### config.mk
export PLATFORM = asap7
export DESIGN_NAME = reg_bus_adapter
export DESIGN_NICKNAME = d
export VERILOG_FILES = /design/src/rtl/reg_bus_pkg.sv /design/src/rtl/reg_bus_adapter.sv
export SDC_FILE = /design/constraint.sdc
export NUM_CORES = 1
export LEC_CHECK = 0
export BUFFER_PORTS_ARGS = -buffer_cell BUFx2_ASAP7_75t_R
export CAP_MARGIN = 20
export CORE_ASPECT_RATIO = 0.75
export CORE_MARGIN = 1
export CORE_UTILIZATION = 50
export CORNER = BC
export CTS_BUF_LIST = BUFx16f_ASAP7_75t_R
export CTS_CLUSTER_DIAMETER = 40
export DETAILED_ROUTE_END_ITERATION = 8
export PLACE_DENSITY = 0.82
export SKIP_LAST_GASP = 1
export SLEW_MARGIN = 20
export SYNTH_ARGS = -nofsm -noshare
export SYNTH_HDL_FRONTEND = slang
export SYNTH_SLANG_ARGS = --single-unit
### constraint.sdc
# times in ps, capacitances in fF
create_clock -name clk_i -period 343 [get_ports clk_i]
set_input_delay 51.45 -clock clk_i [delete_from_list [all_inputs] [get_ports clk_i]]
set_output_delay 51.45 -clock clk_i [all_outputs]
set_load 2 [all_outputs]
### src/rtl/reg_bus_pkg.sv
// reg_bus_pkg: shared request/response types and FSM states for reg_bus_adapter
package reg_bus_pkg;
  localparam int RB_AW = 8;
  localparam int RB_DW = 32;
  localparam int RB_NUM_REGS = 16;
  typedef enum logic [1:0] {IDLE, ACCESS, RESP} reg_bus_state_e;
  typedef struct packed {
    logic [RB_AW-1:0]   addr;
    logic               write;
    logic [RB_DW-1:0]   wdata;
    logic [RB_DW/8-1:0] be;
  } reg_bus_req_t;
  typedef struct packed {
    logic [RB_DW-1:0] rdata;
    logic             err;
  } reg_bus_rsp_t;
endpackage

### src/rtl/reg_bus_adapter.sv
// reg_bus_adapter: valid/ready bus to prim_reg SW port bridge, one strobe per accepted request
import reg_bus_pkg::*;
module reg_bus_adapter #(
  parameter int AW = RB_AW,
  parameter int DW = RB_DW,
  parameter int NUM_REGS = RB_NUM_REGS,
  localparam int IW = $clog2(NUM_REGS)
) (
  input  logic          clk_i,
  input  logic          rst_i,
  input  logic          req_valid_i,
  output logic          req_ready_o,
  input  logic [AW-1:0] req_addr_i,
  input  logic          req_write_i,
  input  logic [DW-1:0] req_wdata_i,
  input  logic [DW/8-1:0] req_be_i,
  output logic          rsp_valid_o,
  input  logic          rsp_ready_i,
  output logic [DW-1:0] rsp_rdata_o,
  output logic          rsp_err_o,
  output logic          reg_we_o,
  output logic          reg_re_o,
  output logic [IW-1:0] reg_idx_o,
  output logic [DW-1:0] reg_wdata_o,
  input  logic [DW-1:0] reg_rdata_i,
  input  logic          reg_error_i
);
  localparam int OB = $clog2(DW/8);
  localparam logic [AW-OB:0] NR = (AW-OB+1)'(NUM_REGS);
  reg_bus_state_e state_q, state_d;
  reg_bus_req_t req_q, req_d;
  reg_bus_rsp_t rsp_q, rsp_d;
  logic accept, dec_err, acc_err;
  // Decode error is a pure function of the latched request, so it is evaluated from req_q
  always_comb begin
    accept = req_valid_i & req_ready_o;
    dec_err = (|req_q.addr[OB-1:0]) | ({1'b0, req_q.addr[AW-1:OB]} >= NR) | (req_q.write & ~&req_q.be);
    acc_err = dec_err | reg_error_i;
    state_d = accept ? ACCESS : (state_q == ACCESS) ? RESP : (state_q == RESP && rsp_ready_i) ? IDLE : state_q;
    req_d = accept ? reg_bus_req_t'{addr: req_addr_i, write: req_write_i, wdata: req_wdata_i, be: req_be_i} : req_q;
    rsp_d = (state_q == ACCESS) ? reg_bus_rsp_t'{rdata: (!req_q.write && !acc_err) ? reg_rdata_i : '0, err: acc_err} : rsp_q;
  end
  always_ff @(posedge clk_i or posedge rst_i) begin
    if (rst_i) begin
      state_q <= IDLE;
      req_q <= '0;
      rsp_q <= '0;
    end else begin
      state_q <= state_d;
      req_q <= req_d;
      rsp_q <= rsp_d;
    end
  end
  assign req_ready_o = (state_q == IDLE) & ~rst_i;
  assign rsp_valid_o = state_q == RESP;
  assign rsp_rdata_o = rsp_q.rdata;
  assign rsp_err_o = rsp_q.err;
  assign reg_we_o = (state_q == ACCESS) & req_q.write & ~dec_err;
  assign reg_re_o = (state_q == ACCESS) & ~req_q.write & ~dec_err;
  assign reg_idx_o = req_q.addr[OB+IW-1:OB];
  assign reg_wdata_o = req_q.wdata;
endmodule

* Word-level counts from Yosys, hierarchy flattened
Cells that the tools add are included. Widths: inputs -> output; s select.
Operators by class: equality and inequality tests 2, mux-type cells 4, $lt $le $gt $ge 1, bitwise operators 13, reductions and logical operators 9
Operators by type and width (number):
- $mux 32 | 1
- $and 1x1->1 | 7
- $ge 6x5->1 const B | 1
- $mux 2 | 3
- $reduce_and 4->1 | 1
- $logic_not 1->1 | 3
- $not 1->1 | 3
- $or 1x1->1 | 3
- $reduce_bool 3->1 | 1
- $eq 2x1->1 const B | 1
- $eq 2x2->1 const B | 1
- $logic_and 1x1->1 | 2
- $logic_not 2->1 | 1
- $reduce_or 2->1 | 1
Word-level totals: input port bits 82, flip-flop bits (word level) 80, output and inout port bits 73, logic and storage cells 36

* Depth between registers and ports, before layout
depth after elaboration 8, mapped depth 6, gate-level depth less buffers 3

* Least setup slack after synthesis
Ideal clock, no wire load.
path kind input -> output, start point in rst_i, end point out req_ready_o, cell stages on the path 4, setup slack 108.4 ps, required time 291.6 ps, arrival 183.2 ps, buffers on the path 2, path through INVx1 BUFx2 BUFx3 AND3x1
Between the ends: cells in the longest elaborated chain, start to end 2
Ends and longest elaborated chain:
- start: declaration | RTL line reg_bus_adapter.sv:10 | input logic rst_i,
- $not 1->1 | RTL line reg_bus_adapter.sv:54 | assign req_ready_o = (state_q == IDLE) & ~rst_i;
- $and 1x1->1 | RTL line reg_bus_adapter.sv:54
- end: declaration | RTL line reg_bus_adapter.sv:12 | output logic req_ready_o,
Every way passes these cells.

* Final worst setup path
start point reg state_q[1], end point out reg_we_o
Between the ends: cells in the longest elaborated chain, start to end 3
Ends and longest elaborated chain:
- start: declaration | RTL line reg_bus_adapter.sv:30 | reg_bus_state_e state_q, state_d;
- start signal: assignment | RTL line reg_bus_adapter.sv:49 | state_q <= state_d;
- $eq 2x1->1 | RTL line reg_bus_adapter.sv:58 | assign reg_we_o = (state_q == ACCESS) & req_q.write & ~dec_err;
- $and 1x1->1 (2 in a row) | RTL line reg_bus_adapter.sv:58
- end: declaration | RTL line reg_bus_adapter.sv:21 | output logic reg_we_o,
Every way passes these cells.

==> impl_metrics.ini <==
[clocking]
htree_levels = 3
cts.clk_slew.worst_paths_ps = 9
cts_tree = built
hold_buffers = 0
ctsLongestPathBuffers = 2
cts-root-buf = BUFx16f
cts_made_buffers = 9
post-cts-setup-buffers = 0
ctsResizeCount = 0
clock_latency_ps = 37
cts.sinks = 80

[critical_path]
slowest_stage = BUFx3
end_kind = output pin
crit_chain = BUFx3 > AND2x2 > AND4x2 > BUFx2
crit_type = flip-flop to output pin
slowest_delay_ps = 45
worst_ep_arrival_time_ps = 191
critical_path_required_ps = 292
cp_max_fo = 52
critPathLaunchType = flip-flop

[sta]
slew_violations = 0
setup_viol = 0
final.setup.tns_ps = 0
grt_setup_unrepaired = no
finClkSkew_ps = 3.27
slew_headroom = 0.647
period_share = 0.705
final_hold_viol_count = 0
period_needed_ps = 242
tightest_slew_ps = 113
fmax_mhz = 4130

[yosys]
syn-cell-area_sq_um = 58.7
ys_ff_latch = 80
ys_types = 21
postSynthCellCount = 406
seq_area_frac_synth = 0.517
synth.avg_cell_area_sq_um = 0.145
yosys_warnings = 1

[grt]
grt_util_m4 = 0.0388
busiest_layer = M2
grt.total_usage = 0.0905
grt_pass1_vias = 4014
grt_overflow_total = 0
grt_max_degree = 53
grtUsagem2 = 0.211
m3_usage = 0.156
grt_first_pass_wirelength_um = 1900

[layout]
syn_to_final_growth_pct = 25.0
final_common_cell = BUFx2
fill_cells = 628
nets = 671
instances_no_fill = 661
final_cell_mix = BUFx2 (154), INVx1 (118), DFFASRHQNx1 (80), TIEHIx1 (80)
antenna_cells = 0
design_area_sq_um = 73.4
drive_above_1_share = 0.363

[detailed_routing]
routed_via_density = 6.34
drtAntennaViolNets = 0
wl_um = 1210
drtIter0Drc = 143
route.detailed.drc = 0
drt_pre_antenna_iters = 4
avgRoutedWirePerCell_um = 1.84
vias = 4194

[die]
core_sq_um = 115
dieWidth_um = 14.5
die_area_sq_um = 165
start_util = 0.512
rows = 34
io_pins = 155
die_h_um = 11.4

[run_status]
outcome = completed

[power]
p_per_area_mw_per_mm2 = 9590
p_leak_uw = 0.0416
vdd_drop_max_v = 0.00390

[placement]
io_buffers = 154
dpl.hpwl_um = 899
place_area_sq_um = 70.0
place_congestion = 0.565
place_inst = 646

[job]
maxCapViolations = 0

[min_path]
hold_class = input pin to flip-flop
state kept, by name, indices dropped and copies added, names as in the netlist:
name,cells
reg_wdata_o,32
rsp_rdata_o,32
req_q,9
reg_idx_o,4
state_q,2
rsp_err_o,1
metrics by stage:
| step | hold slack [ps] | util | total power [uW] | worst slack (ps) |
|---|---|---|---|---|
| 2_1_floorplan | 37.3 | - | 287 | 108 |
| 3_3_place_gp | 38.8 | 0.612 | 310 | 137 |
| 3_5_place_dp | 38.9 | 0.612 | 310 | 133 |
| 4_1_cts | 18.6 | 0.641 | 707 | 97.8 |
| 5_1_grt | 19.6 | 0.641 | 719 | 94.4 |
| 6_report | 20.6 | 0.641 | 703 | 101 |
power by group:
part / total, uW / switching [uW] / internal, uW
clock: 398 / 152 / 246
sequential: 257 / 0 / 257
combinational: 48.3 / 29.4 / 18.9
total: 703 / 181 / 522
cells by family (layout without fill, tap and decap cells):
logic type / Yosys count / after routing / share of synthesized area
AO/OA/AOI/OAI: 80 / 80 / 0.175
buffers and inverters: 188 / 296 / 0.195
flip-flops: 80 / 80 / 0.517
other: 1 / 80 / 0.000745
AND/OR/NAND/NOR: 57 / 57 / 0.113
cells in the mapped netlist:
cell         count  area, sq um
INVx1          119         5.21
DFFASRHQNx1     80         30.3
BUFx2           57         4.16
AND5x1          45         5.25
AOI21x1         45         5.25
AO22x2          30         4.37
BUFx6f           5        0.729
BUFx12f          4         1.05
AND4x2           3        0.350
AND2x2           2        0.175
AND3x1           2        0.175
AO22x1           2        0.262
NAND2x1          2        0.175
OAI21x1          2        0.233
OR4x1            2        0.204
AND5x2           1        0.292
AOI22x1          1        0.146
BUFx3            1       0.0875
BUFx4f           1        0.117
INVx4            1       0.0875
TIEHIx1          1       0.0437
worst max-delay path: cells and delay by family, from the launching register on:
family        cells  cell delay [ps]
buf+inv           2               60
simple gates      2               48
flops             1               42
cell type report:
cell class / count / area [sq um] / area share
clock buffers: 9 / 2.89 / 0.0394
clock inverters: 6 / 0.437 / 0.00596
inverters: 120 / 5.31 / 0.0724
multi-input cells: 137 / 16.9 / 0.230
flip-flops and latches: 80 / 30.3 / 0.413
well taps: 68 / 1.98 / 0.0270
tie cells: 80 / 3.50 / 0.0477
repair buffers: 161 / 12.0 / 0.164
path summary, 6_finish.rpt:
| path | slack [ps] | cells after the start | from | endpoint |
|---|---|---|---|---|
| max | 101 | 4 | state_q[1] | reg_we_o |
| min | 21 | 2 | rsp_ready_i | state_q[1] |
| max reg2reg | 135 | 3 | state_q[1] | rsp_rdata_o[20] |
| min reg2reg | 40 | 1 | reg_wdata_o[5] | reg_wdata_o[5] |
| max in group asynchronous | 225 | 3 | rst_i | req_q[1] |
| min in group asynchronous | 34 | 2 | rst_i | rsp_rdata_o[3] |
per-layer routing:
metal  vias to the layer above  wire, um  share of wire
M7                           -         0              0
M6                           0         0              0
M5                           2        94          0.077
M4                         101       146           0.12
M3                         315       515           0.42
M2                        2196       457           0.38
M1                        1580         -              -
Note: power is estimated with default switching activity, not from simulation.
